$ cat config.mk
export PLATFORM = asap7
export DESIGN_NAME = phase_angle_calc_flat
export DESIGN_NICKNAME = d
export VERILOG_FILES = /design/src/rtl/phase_angle_calc_if.sv /design/src/rtl/phase_angle_calc.sv /design/src/flat_wrapper.sv
export SDC_FILE = /design/constraint.sdc
export NUM_CORES = 1
export LEC_CHECK = 0
export BUFFER_PORTS_ARGS = -buffer_cell BUFx3_ASAP7_75t_R
export CORE_ASPECT_RATIO = 1.75
export CORE_MARGIN = 1.5
export CORE_UTILIZATION = 50
export CORNER = BC
export DETAILED_ROUTE_END_ITERATION = 10
export GPL_TIMING_DRIVEN = 0
export PLACE_DENSITY = 0.69
export SETUP_SLACK_MARGIN = 30.0
export SKIP_CTS_REPAIR_TIMING = 1
export SLEW_MARGIN = 20
export SYNTH_ARGS = -nofsm -noshare
export SYNTH_HDL_FRONTEND = slang
export SYNTH_SLANG_ARGS = --single-unit
$ cat constraint.sdc
# times in ps, capacitances in fF
create_clock -name sysClk -period 549 [get_ports sysClk]
set_clock_uncertainty 5 [all_clocks]
set_input_delay 0 -clock sysClk [delete_from_list [all_inputs] [get_ports sysClk]]
set_output_delay 0 -clock sysClk [all_outputs]
set_load 0.5 [all_outputs]
$ cat src/rtl/phase_angle_calc_if.sv
// -----------------------------------------------------------------------------
// phase_angle_calc_if
//   Handshake bundle for phase_angle_calc. It carries both the operand side
//   (valid/ready plus diff and period counts) and the result side (valid/ready
//   plus angle and status flags).
//
//   Signals:
//     in_valid      operands present (master -> slave)
//     in_ready      block can accept operands (slave -> master)
//     diff_count    phase-difference count, CNT_W bits
//     period_count  signal period count, CNT_W bits
//     out_valid     result present (slave -> master)
//     out_ready     consumer accepts result (master -> slave)
//     phase_deg     angle in degrees * 2^FRAC_BITS, ANGLE_W bits
//     sat           diff_count >= period_count, result clamped
//     err           period_count == 0, result forced to 0
//
//   Modports:
//     slave   the angle calculator
//     master  the producer/consumer driving it
// -----------------------------------------------------------------------------
interface phase_angle_calc_if #(
    parameter int CNT_W   = 64,
    parameter int ANGLE_W = 17
) ();
    logic               in_valid;
    logic               in_ready;
    logic [CNT_W-1:0]   diff_count;
    logic [CNT_W-1:0]   period_count;
    logic               out_valid;
    logic               out_ready;
    logic [ANGLE_W-1:0] phase_deg;
    logic               sat;
    logic               err;

    modport slave (
        input  in_valid, diff_count, period_count, out_ready,
        output in_ready, out_valid, phase_deg, sat, err
    );

    modport master (
        output in_valid, diff_count, period_count, out_ready,
        input  in_ready, out_valid, phase_deg, sat, err
    );
endinterface

$ cat src/rtl/phase_angle_calc.sv
// -----------------------------------------------------------------------------
// phase_angle_calc
//   Converts a phase-difference count and the matching period count into an
//   unsigned fixed-point angle: phase_deg = diff * 360 * 2^FRAC_BITS / period.
//   A multi-cycle restoring divider produces one quotient bit per clock.
//
//   Ports:
//     sysClk   single clock
//     sysRst   synchronous active-high reset
//     bus      phase_angle_calc_if.slave (operand and result handshakes)
//
//   Optional feature:
//     PHASE_ANGLE_ROUND_EN  when defined, the final quotient is rounded to
//                           nearest (half up) instead of truncated, clamped to
//                           the largest representable angle below 360 degrees.
// -----------------------------------------------------------------------------
module phase_angle_calc #(
    parameter int CNT_W     = 64,
    parameter int FRAC_BITS = 8,
    parameter int ANGLE_W   = 9 + FRAC_BITS
) (
    input  logic                 sysClk,
    input  logic                 sysRst,
    phase_angle_calc_if.slave    bus
);

    // Numerator width: diff * 360 needs 9 extra bits, plus the fraction shift.
    localparam int NUM_W = CNT_W + 9 + FRAC_BITS;
    localparam int KW    = $clog2(ANGLE_W);
    localparam logic [ANGLE_W-1:0] MAX_DEG = ANGLE_W'((360 << FRAC_BITS) - 1);

    typedef enum logic [1:0] {IDLE, MULT, DIV, DONE} state_t;

    state_t             r_state;
    state_t             w_state_nxt;
    logic [CNT_W-1:0]   r_diff;
    logic [CNT_W-1:0]   r_period;
    logic [NUM_W-1:0]   r_rem;
    logic [NUM_W-1:0]   r_dvs;      // period << k, shifted right once per step
    logic [KW-1:0]      r_k;
    logic [ANGLE_W-1:0] r_q;
    logic [ANGLE_W-1:0] r_phase;
    logic               r_sat;
    logic               r_err;

    // ---------------------------------------------------------------------
    // Numerator: (diff * 360) << FRAC_BITS, with 360 = 256 + 64 + 32 + 8.
    // ---------------------------------------------------------------------
    logic [NUM_W-1:0] w_diff_ext;
    logic [NUM_W-1:0] w_x360;
    logic [NUM_W-1:0] w_num;
    logic [NUM_W-1:0] w_dvs_init;

    assign w_diff_ext = {{(NUM_W-CNT_W){1'b0}}, r_diff};
    assign w_x360     = (w_diff_ext << 8) + (w_diff_ext << 6)
                      + (w_diff_ext << 5) + (w_diff_ext << 3);
    assign w_num      = w_x360 << FRAC_BITS;
    assign w_dvs_init = {{(NUM_W-CNT_W){1'b0}}, r_period} << (ANGLE_W - 1);

    // ---------------------------------------------------------------------
    // One restoring-division step. Because diff < period on this path, the
    // numerator is below period << ANGLE_W, so each step yields one valid
    // quotient bit and the remainder never needs more than NUM_W bits.
    // ---------------------------------------------------------------------
    logic               w_ge;
    logic [NUM_W-1:0]   w_rem_nxt;
    logic [ANGLE_W-1:0] w_q_nxt;
    logic [ANGLE_W-1:0] w_q_final;
    logic               w_last;

    assign w_ge      = (r_rem >= r_dvs);
    assign w_rem_nxt = w_ge ? (r_rem - r_dvs) : r_rem;
    assign w_q_nxt   = r_q | (ANGLE_W'(w_ge) << r_k);
    assign w_last    = (r_k == '0);

`ifdef PHASE_ANGLE_ROUND_EN
    // Round half up using the final remainder; the clamp keeps the angle
    // strictly below 360 degrees.
    logic [NUM_W:0] w_rem2;
    logic           w_round_up;

    assign w_rem2     = {w_rem_nxt, 1'b0};
    assign w_round_up = (w_rem2 >= {1'b0, {(NUM_W-CNT_W){1'b0}}, r_period});
    assign w_q_final  = (w_round_up && (w_q_nxt != MAX_DEG))
                      ? (w_q_nxt + ANGLE_W'(1)) : w_q_nxt;
`else
    assign w_q_final  = w_q_nxt;
`endif

    // ---------------------------------------------------------------------
    // FSM: state register
    // ---------------------------------------------------------------------
    // NOTE: clocked state uses non-blocking assignments so every register
    // samples the pre-edge values, independent of block ordering.
    always_ff @(posedge sysClk) begin
        if (sysRst) r_state <= IDLE;
        else        r_state <= w_state_nxt;
    end

    // ---------------------------------------------------------------------
    // FSM: next state and handshake outputs
    // ---------------------------------------------------------------------
    // NOTE: every output of this block gets a default first, so no path
    // leaves a signal unassigned and no latch is inferred.
    always_comb begin
        w_state_nxt   = r_state;
        bus.in_ready  = 1'b0;
        bus.out_valid = 1'b0;
        case (r_state)
            IDLE: begin
                bus.in_ready = 1'b1;
                if (bus.in_valid) w_state_nxt = MULT;
            end
            MULT: begin
                if ((r_period == '0) || (r_diff >= r_period)) w_state_nxt = DONE;
                else                                          w_state_nxt = DIV;
            end
            DIV: begin
                if (w_last) w_state_nxt = DONE;
            end
            DONE: begin
                bus.out_valid = 1'b1;
                if (bus.out_ready) w_state_nxt = IDLE;
            end
            default: w_state_nxt = IDLE;
        endcase
    end

    // ---------------------------------------------------------------------
    // Datapath
    // ---------------------------------------------------------------------
    always_ff @(posedge sysClk) begin
        if (sysRst) begin
            r_diff   <= '0;
            r_period <= '0;
            r_rem    <= '0;
            r_dvs    <= '0;
            r_k      <= '0;
            r_q      <= '0;
            r_phase  <= '0;
            r_sat    <= 1'b0;
            r_err    <= 1'b0;
        end else begin
            case (r_state)
                IDLE: begin
                    if (bus.in_valid) begin
                        r_diff   <= bus.diff_count;
                        r_period <= bus.period_count;
                    end
                end
                MULT: begin
                    if (r_period == '0) begin
                        r_err   <= 1'b1;
                        r_sat   <= 1'b0;
                        r_phase <= '0;
                    end else if (r_diff >= r_period) begin
                        r_sat   <= 1'b1;
                        r_err   <= 1'b0;
                        r_phase <= MAX_DEG;
                    end else begin
                        r_rem <= w_num;
                        r_dvs <= w_dvs_init;
                        r_k   <= KW'(ANGLE_W - 1);
                        r_q   <= '0;
                    end
                end
                DIV: begin
                    r_rem <= w_rem_nxt;
                    r_q   <= w_q_nxt;
                    r_dvs <= r_dvs >> 1;
                    r_k   <= r_k - KW'(1);
                    if (w_last) begin
                        r_phase <= w_q_final;
                        r_sat   <= 1'b0;
                        r_err   <= 1'b0;
                    end
                end
                default: ;
            endcase
        end
    end

    assign bus.phase_deg = r_phase;
    assign bus.sat       = r_sat;
    assign bus.err       = r_err;

endmodule

$ cat src/flat_wrapper.sv
// flat-port wrapper written by rule: the top's interface ports become plain ports
module phase_angle_calc_flat 
#(
    parameter int CNT_W     = 64,
    parameter int FRAC_BITS = 8,
    parameter int ANGLE_W   = 9 + FRAC_BITS
)
  (sysClk, sysRst, bus_in_valid, bus_diff_count, bus_period_count, bus_out_ready, bus_in_ready, bus_out_valid, bus_phase_deg, bus_sat, bus_err);
  phase_angle_calc_if #(.CNT_W(CNT_W), .ANGLE_W(ANGLE_W)) bus_i ();
  input  logic sysClk;
  input  logic sysRst;
  input wire logic [$bits(bus_i.in_valid)-1:0] bus_in_valid;
  input wire logic [$bits(bus_i.diff_count)-1:0] bus_diff_count;
  input wire logic [$bits(bus_i.period_count)-1:0] bus_period_count;
  input wire logic [$bits(bus_i.out_ready)-1:0] bus_out_ready;
  output wire logic [$bits(bus_i.in_ready)-1:0] bus_in_ready;
  output wire logic [$bits(bus_i.out_valid)-1:0] bus_out_valid;
  output wire logic [$bits(bus_i.phase_deg)-1:0] bus_phase_deg;
  output wire logic [$bits(bus_i.sat)-1:0] bus_sat;
  output wire logic [$bits(bus_i.err)-1:0] bus_err;
  assign bus_i.in_valid = bus_in_valid;
  assign bus_i.diff_count = bus_diff_count;
  assign bus_i.period_count = bus_period_count;
  assign bus_i.out_ready = bus_out_ready;
  assign bus_in_ready = bus_i.in_ready;
  assign bus_out_valid = bus_i.out_valid;
  assign bus_phase_deg = bus_i.phase_deg;
  assign bus_sat = bus_i.sat;
  assign bus_err = bus_i.err;
  phase_angle_calc #(.CNT_W(CNT_W), .FRAC_BITS(FRAC_BITS), .ANGLE_W(ANGLE_W)) u_core (.sysClk(sysClk), .sysRst(sysRst), .bus(bus_i));
endmodule
==> results of run 1 <==
==> cell usage in the layout, fill, tap and decap left out, types with 12 or more instances in the layout <==
master	n
BUFx2	930
INVx1	407
AO21x1	344
DFFHQNx1	331
OA211x2	318
AND2x2	311
XNOR2x2	204
NAND2x1	201
OA21x2	191
BUFx3	162
OR2x2	130
FAx1	125
MAJx2	117
XOR2x2	112
AOI211x1	96
AND3x1	87
AOI21x1	57
OAI21x1	56
AND4x1	52
OR3x1	52
NOR2x1	50
AO221x1	50
AO32x1	49
AO22x1	47
OR4x1	24
OA31x2	22
BUFx16f	16
AOI221x1	14
AND5x1	14
AOI22x1	12
==> Yosys cell counts, drive strengths merged, types with 117 or more instances <==
cell | instances | area, sq um
AO21 | 345 | 30.2
BUF | 176 | 13.3
NAND2 | 201 | 17.6
OR2 | 130 | 11.4
DFFHQN | 332 | 96.8
OA211 | 318 | 37.1
OA21 | 191 | 19.5
FA | 125 | 25.5
XNOR2 | 205 | 32.9
AND2 | 312 | 27.4
MAJ | 117 | 15.4
INV | 409 | 17.9
==> flip-flops by register name (all words and copies together), names as in the netlist <==
register,flops
u_core.bus.sat,1
u_core.r_dvs,80
u_core.r_rem,81
u_core.r_period,64
u_core.bus.phase_deg,17
u_core.r_state,2
u_core.r_diff,64
u_core.r_q,17
u_core.bus.err,1
u_core.r_k,5
==> worst max-delay path, stage by stage, from the launching register on <==
cell,delay [ps]
DFFHQNx1,45
INVx1,40
FAx1,46
INVx1,15
FAx1,79
XOR2x2,48
AND4x1,32
NAND2x1,11
OA211x2,29
AO22x1,18
AO21x1,22
OA21x2,23
OR5x1,32
OA211x2,28
AO32x1,23
AO21x1,16
==> worst paths after layout <==
| check | slack [ps] | to | cells after the start |
|---|---|---|---|
| min | -1 | u_core.r_diff[53] | 7 |
| max reg2reg | 36 | u_core.r_rem[74] | 15 |
| min reg2reg | 38 | u_core.bus.phase_deg[14] | 1 |
| max | 36 | u_core.r_rem[74] | 15 |
==> per-stage QoR <==
| stage | cells | setup WS [ps] | util [%] | hold slack (ps) | cell area, sq um |
|---|---|---|---|---|---|
| global placement | 4156 | 25.2 | 52.8 | 16.5 | 479 |
| global route | 4959 | 19.7 | 60.0 | -1.85 | 544 |
| detailed placement | 4156 | 20.4 | 52.8 | 16.6 | 479 |
| CTS | 4188 | 22.5 | 53.8 | -66.0 | 487 |
| finish | 4959 | 35.8 | 60.0 | -1.28 | 544 |
| floorplan | 3711 | 58.8 | - | 6.08 | 457 |
==> layout make-up <==
type	instances	area, sq um	area share (%)
multi-input combinational	2794	329	60.5
inverter	409	17.9	3.30
clock inverter	9	1.40	0.257
clock buffer	23	7.04	1.30
buffer	176	13.3	2.45
timing repair buffer	922	69.5	12.8
tap	294	8.57	1.58
sequential	332	96.8	17.8
==> cells by family (layout without fill, tap and decap cells) <==
family / count (synthesis) / in the layout
AO/OA/AOI/OAI: 1297 / 1297
AND/OR/NAND/NOR: 938 / 938
buffers and inverters: 585 / 1539
flip-flops: 332 / 332
XOR/XNOR: 317 / 317
adder cells (fa/ha/maj): 242 / 242
==> routing by layer <==
layer	part of all wire, %	vias up
M1	-	14800
M3	56	2655
M7	0.17	-
M6	0	8
M2	30	22300
M5	5.1	11
M4	8.6	350
==> out/qor.yml, run 1 <==
sta:
  min_period_ps: 513
  hold-worst-slack_ps: -1.28
  max_freq_ghz: 1.95
  finalHoldViolCount: 2
  setup_viol: 0
  finalMaxSlewViolations: 0
  rsz0062_at_grt: "true"
  relSlewSlack_pct: 62.3
  setup_tns_ps: 0
  post-route-period-util_pct: 93.5
  worst_slew_pin_slew_ps: 121
route:
  wl_m2_mm: 4.28
  wire_per_inst_microns: 2.90
  wl_m4_mm: 1.23
  route.detailed.drc: 0
  first_pass_iters: 4
  drtIter0Drc: 968
  wl_mm: 14.4
  avgViaCountPerCell: 8.08
  wl_m3_mm: 8.12
  via_count: 40000
  ant_nets: 0
layout:
  diodes: 0
  drive_gt1_share_pct: 55.2
  num-fill-cells: 4588
  syn_to_final_growth_pct: 18.9
  nets: 4910
setup_path:
  critPathMaxFanout: 6
  cp-start-kind: "flop"
  critical_path.endpoint_type: "flop"
  required_ps: 617
  path_class: "flop to flop"
  r2r-start: "u_core.r_diff[28]"
  crit_arrival_ps: 581
  crit_path_start: "u_core.r_diff[28]"
die:
  fp.dieW_microns: 25.9
  initial_core_util_pct: 50.4
  die_y_microns: 43
  io_pins: 153
  core_sq_um: 907
  rows: 147
  dieArea_sq_mm: 0.00111
yosys:
  ys_seq_area_share_pct: 21.2
  syn-num-nets: 3968
  ys_ff_latch: 332
  yosys.area_share.simple_pct: 18.5
  mappedNetlistArea_sq_um: 457
  synth_fa_ha_area_share_pct: 8.94
  synth-compound-area-share_pct: 33.4
  ys.flop_type: "DFFHQNx1"
  synth_cells: 3711
  synthArstFlopShare_pct: 0
  synth_comb_area_leader: "compound AO/OA/AOI/OAI gates"
  yosysWarningCount: 1
  avgSynthCellArea_sq_um: 0.123
  yosysUniqueCellTypes: 45
  synth_xor_area_share_pct: 11.1
global_routing:
  grtUsagem4_pct: 1.88
  grt_pass1_vias: 32600
  gr-max-usage-layer: "M3"
  grt.overflow.total: 0
  use_m2_pct: 25.9
  track_usage_pct: 13.6
  grt_util_m3_pct: 33.0
  grt_max_degree: 29
  grt_pass1_wl_mm: 18.9
min_path:
  min_from: "bus_diff_count[53]"
  hold_class: "primary input to flop"
cts:
  clkSinkCount: 332
  worstSkewPairLatency_ps: 76
  clockBufferDepth: 3
  cts_tree: "built"
  cts-htree-levels: 1
  path_clk_slew_ps: 23
  clock-root-buffer: "BUFx8"
  cts_buffers: 18
outcome:
  status: "complete, but fails checks"
  violations: "negative hold slack"
placed_design:
  io_buffers: 151
  gp_congestion: 0.625
  dp_hpwl_mm: 10.9
run:
  cap_violations: 0
Power of run 1 is not shown: default switching activity piles up to over one toggle a cycle in this logic, so the estimate is an artifact.
==> inputs of run 2 (changes only) <==
- BUFFER_PORTS_ARGS: -buffer_cell BUFx3_ASAP7_75t_R -> default
- CORE_MARGIN: 1.5 -> 0.75
- DONT_BUFFER_PORTS: default -> 1
- PLACE_DENSITY: 0.69 -> 0.68
==> run 2 against run 1 <==
The run now ends clean. Global-route usage up 1.5 points. Via count rose by 0.12%. First-iteration DRC count increased by 0.31%. Fmax grew 0.78%. Highest routed layer unchanged. Critical path depth stayed put. Design area down 1.8%. Setup slack improved by 4.0 ps. Utilization decreased by 1.1 points.
==> out/qor.yml, run 2 (synthesis gave the netlist of run 1 again) <==
layout:
  drive_gt1_share_pct: 54.4
  diodes: 0
  top_register: "u_core.r_rem"
  mostFrequentLayoutCells: "BUFx2, INVx1, AO21x1, DFFHQNx1, OA211x2"
  num-fill-cells: 4493
  largest_register_ffs: 81
  syn_to_final_growth_pct: 16.8
  layout_commonest_cell: "BUFx2"
  top_regs: "u_core.r_rem (81), u_core.r_dvs (80)"
  nets: 4814
placed_design:
  dp_hpwl_mm: 10.9
  gp_congestion: 0.645
  io_buffers: 0
run:
  cap_violations: 0
die:
  initial_core_util_pct: 50.4
  fp.dieW_microns: 24.4
  die_y_microns: 41.5
  rows: 147
  io_pins: 153
  core_sq_um: 907
  dieArea_sq_mm: 0.00101
sta:
  hold-worst-slack_ps: 2.24
  worst_slew_pin_slew_ps: 117
  rsz0062_at_grt: "true"
  max_freq_ghz: 1.96
  setup_viol: 0
  finalMaxSlewViolations: 0
  min_period_ps: 509
  post-route-period-util_pct: 92.8
  finalHoldViolCount: 0
  relSlewSlack_pct: 63.3
  setup_tns_ps: 0
cts:
  clock-root-buffer: "BUFx8"
  worstSkewPairLatency_ps: 74
  cts_tree: "built"
  cts-htree-levels: 1
  cts_buffers: 19
  clkSinkCount: 332
  clockBufferDepth: 3
  path_clk_slew_ps: 18
route:
  wl_m3_mm: 7.97
  drtIter0Drc: 971
  wl_m4_mm: 1.17
  wire_per_inst_microns: 2.94
  wl_m2_mm: 4.30
  first_pass_iters: 4
  avgViaCountPerCell: 8.25
  route.detailed.drc: 0
  wl_mm: 14.3
  via_count: 40100
  ant_nets: 0
global_routing:
  grt_pass1_vias: 31900
  grt_pass1_wl_mm: 18.6
  track_usage_pct: 15.1
  grt.overflow.total: 0
  grt_max_degree: 26
setup_path:
  critical_path.endpoint_type: "flop"
  critPathMaxFanout: 7
  required_ps: 611
  crit_family: "compound AO/OA/AOI/OAI gates"
  path_class: "flop to flop"
  path_buf_inv: 2
  cp-start-kind: "flop"
  reg2reg_setup_slack_ps: 40
  slowest_stage: "FAx1"
  crit_arrival_ps: 571
  path_cells: "INVx1, FAx1, INVx1, FAx1, XOR2x2, AND4x1, NAND2x1, OA211x2, AO22x1, AO21x1, OA21x2, OR5x1, OA211x2, AO32x1, AO21x1"
  crit_path_max_incr_delay_ps: 74
outcome:
  status: "finished clean"
min_path:
  hold_class: "primary input to flop"
-- run 2: cell types whose count changed in the layout (fill, tap and decap cells not counted), sizes merged --
cell / before / now
BUF: 1121 / 1027
CKINVDC: 2 / 0
INV: 416 / 414
-- run 2: path summary, 6_finish.rpt --
check                      startpoint                  endpoint  cells past startpoint
max reg2reg         u_core.r_diff[27]          u_core.r_rem[74]                     15
min                bus_diff_count[16]         u_core.r_diff[16]                      7
max                 u_core.r_diff[27]          u_core.r_rem[74]                     15
min reg2reg  u_core.bus.phase_deg[13]  u_core.bus.phase_deg[13]                      1
-- run 2: worst reg2reg max path, stage delays in order (launching register included) --
cell and delay [ps]:
DFFHQNx1 42, INVx1 39, FAx1 44, INVx1 15, FAx1 74, XOR2x2 48
AND4x1 33, NAND2x1 10, OA211x2 29, AO22x1 18, AO21x1 23, OA21x2 24
OR5x1 33, OA211x2 29, AO32x1 24, AO21x1 16
-- run 2: layout make-up --
cell class	instances	area, sq um	area share [%]
sequential	332	96.8	18.1
tap	294	8.57	1.61
timing repair buffer	825	60.3	11.3
buffer	176	13.3	2.50
multi-input combinational	2794	329	61.6
clock inverter	5	0.539	0.101
inverter	409	18.0	3.37
clock buffer	26	7.14	1.34
-- run 2: metrics by stage --
step / setup WS [ps] / utilization, % / std cells / area (sq um)
6_report: 39.8 / 58.9 / 4861 / 534
5_1_grt: 27.4 / 58.9 / 4861 / 534
4_1_cts: 18.0 / 52.2 / 4036 / 473
3_5_place_dp: 20.9 / 51.4 / 4005 / 466
3_3_place_gp: 23.5 / 51.4 / 4005 / 466
2_1_floorplan: 58.8 / - / 3711 / 457
-- run 2: layer usage --
layer / vias up / share of wire [%] / GRT usage, %
M4: 421 / 8.2 / 2.18
M7: - / 0.0070 / 0
M6: 2 / 0 / 0
M2: 22300 / 30 / 28.6
M1: 14600 / - / -
M5: 4 / 6.0 / 5.66
M3: 2791 / 56 / 36.1
Power of run 2 is left out for the same reason.
==> inputs of run 3 (changes only) <==
- CTS_BUF_LIST: default -> BUFx2_ASAP7_75t_R
==> run 3 against run 2 <==
The run now ends with negative hold slack unresolved. Design area hardly changed. Flip-flop and latch count stayed put. Clock-buffer cell count increased by 48. Non-clock buffer count up 15. Routed wire length is 1.4% higher. Cell count up 1.5%. Global-route usage increased by 0.20 points. Sequential share of layout area about the same. Critical endpoint is now u_core.r_rem[69]. Largest cell class unchanged.
==> out/qor.yml, run 3 (synthesis gave the netlist of run 1 again) <==
route:
  first_pass_iters: 5
  route.detailed.drc: 0
  avgViaCountPerCell: 8.22
  wl_mm: 14.5
  drtIter0Drc: 916
  ant_nets: 0
  via_count: 40500
  wire_per_inst_microns: 2.94
setup_path:
  critical_path.endpoint_type: "flop"
  reg2reg_to: "u_core.r_rem[69]"
  crit_arrival_ps: 576
  reg2reg_setup_slack_ps: 42
  critPathMaxFanout: 7
  crit_path_start: "u_core.r_diff[2]"
  required_ps: 619
  r2r-start: "u_core.r_diff[2]"
  ff2ff_path_depth: 17
  worstSetupEndpoint: "u_core.r_rem[69]"
  path_class: "flop to flop"
  cp-start-kind: "flop"
sta:
  finalMaxSlewViolations: 0
  min_period_ps: 507
  setup_tns_ps: 0
  fin_ws_ps: 42.2
  hold-worst-slack_ps: -16.9
  post-route-period-util_pct: 92.3
  setup_viol: 0
  rsz0062_at_grt: "true"
  worst_slew_pin_slew_ps: 114
  max_freq_ghz: 1.97
  finalHoldViolCount: 116
  relSlewSlack_pct: 64.3
cts:
  cts-htree-levels: 2
  cts_buffers: 53
  clock-root-buffer: "BUFx2"
  worstSkewPairLatency_ps: 92
  path_clk_slew_ps: 23
  cts_tree: "built"
  clockBufferDepth: 3
  clkSinkCount: 332
layout:
  diodes: 0
  top_register: "u_core.r_rem"
  layout_commonest_cell: "BUFx2"
  mostFrequentLayoutCells: "BUFx2, INVx1, AO21x1, DFFHQNx1, OA211x2"
  top_regs: "u_core.r_rem (81), u_core.r_dvs (80)"
  num-fill-cells: 4558
  largest_register_ffs: 81
  syn_to_final_growth_pct: 16.7
  nets: 4863
  drive_gt1_share_pct: 55.1
die:
  core_sq_um: 907
  fp.dieW_microns: 24.4
  die_y_microns: 41.5
  initial_core_util_pct: 50.4
  rows: 147
  dieArea_sq_mm: 0.00101
  io_pins: 153
global_routing:
  grt_pass1_wl_mm: 18.8
  grt_max_degree: 14
  track_usage_pct: 15.3
  grt.overflow.total: 0
  grt_pass1_vias: 32300
placed_design:
  gp_congestion: 0.645
  dp_slack_ps: 20.9
  dp_hpwl_mm: 10.9
  io_buffers: 0
outcome:
  status: "complete, but fails checks"
  violations: "negative hold slack"
run:
  cap_violations: 0
min_path:
  hold_class: "primary input to flop"
[run 3: changes by cell type in the layout (fill, tap and decap cells not counted), moves of 2 or more]
| cell | before | now |
|---|---|---|
| BUFx8 | 3 | 0 |
| BUFx16f | 16 | 0 |
| INVx5 | 2 | 0 |
| BUFx24 | 2 | 0 |
| BUFx4f | 4 | 2 |
| BUFx2 | 978 | 1062 |
| INVx2 | 7 | 20 |
| INVx1 | 402 | 404 |
| BUFx3 | 18 | 21 |
[run 3: layout make-up]
type / instances / area, sq um / area share (%)
multi-input combinational: 2794 / 329 / 61.7
sequential: 332 / 96.9 / 18.1
timing repair buffer: 840 / 61.5 / 11.5
inverter: 409 / 18.0 / 3.37
buffer: 176 / 13.3 / 2.50
tap: 294 / 8.57 / 1.61
clock buffer: 74 / 5.39 / 1.01
clock inverter: 16 / 0.948 / 0.178
[run 3: metal layers]
| layer | share of wire (%) | wire length [microns] | vias up | global-route usage [%] |
|---|---|---|---|---|
| M1 | - | - | 14700 | - |
| M2 | 29 | 4270 | 22400 | 28.5 |
| M3 | 55 | 8030 | 2953 | 36.0 |
| M4 | 8.8 | 1270 | 490 | 2.96 |
| M5 | 6.2 | 900 | 10 | 6.26 |
| M6 | 0.028 | 4 | 6 | 0 |
| M7 | 0.17 | 25 | - | 0 |
[run 3: how the worst min path moves through the flow]
stage	from	endpoint	slack (ps)	cells after the start
after floorplan	bus_diff_count[0]	u_core.r_diff[0]	6	1
after global placement	bus_period_count[18]	u_core.r_period[18]	6	1
after detailed placement	bus_period_count[32]	u_core.r_period[32]	6	1
after CTS	bus_period_count[56]	u_core.r_period[56]	-95	1
after global routing	bus_diff_count[9]	u_core.r_diff[9]	-27	7
final	bus_period_count[10]	u_core.r_period[10]	-17	7
[run 3: stage by stage]
stage          std cells  util, %  hold WS [ps]  cell area [sq um]
2_1_floorplan       3711        -          6.08                457
6_report            4935     58.9         -16.9                534
5_1_grt             4935     58.9         -26.5                534
3_3_place_gp        4005     51.4          6.13                466
4_1_cts             4095     52.1         -94.8                472
3_5_place_dp        4005     51.4          6.23                466
[run 3: worst max-delay path, stage by stage (launching register included)]
cell and delay (ps):
DFFHQNx1 53, INVx2 26, FAx1 40, INVx1 14, FAx1 56, INVx1 19, FAx1 28, MAJx2 26
OA21x2 18, AO221x1 22, OA21x2 22, OA222x2 31, AOI211x1 20, AO21x1 28, XOR2x2 30, NAND2x1 6
OA211x2 28, AOI211x1 11
Power of run 3 is left out for the same reason.
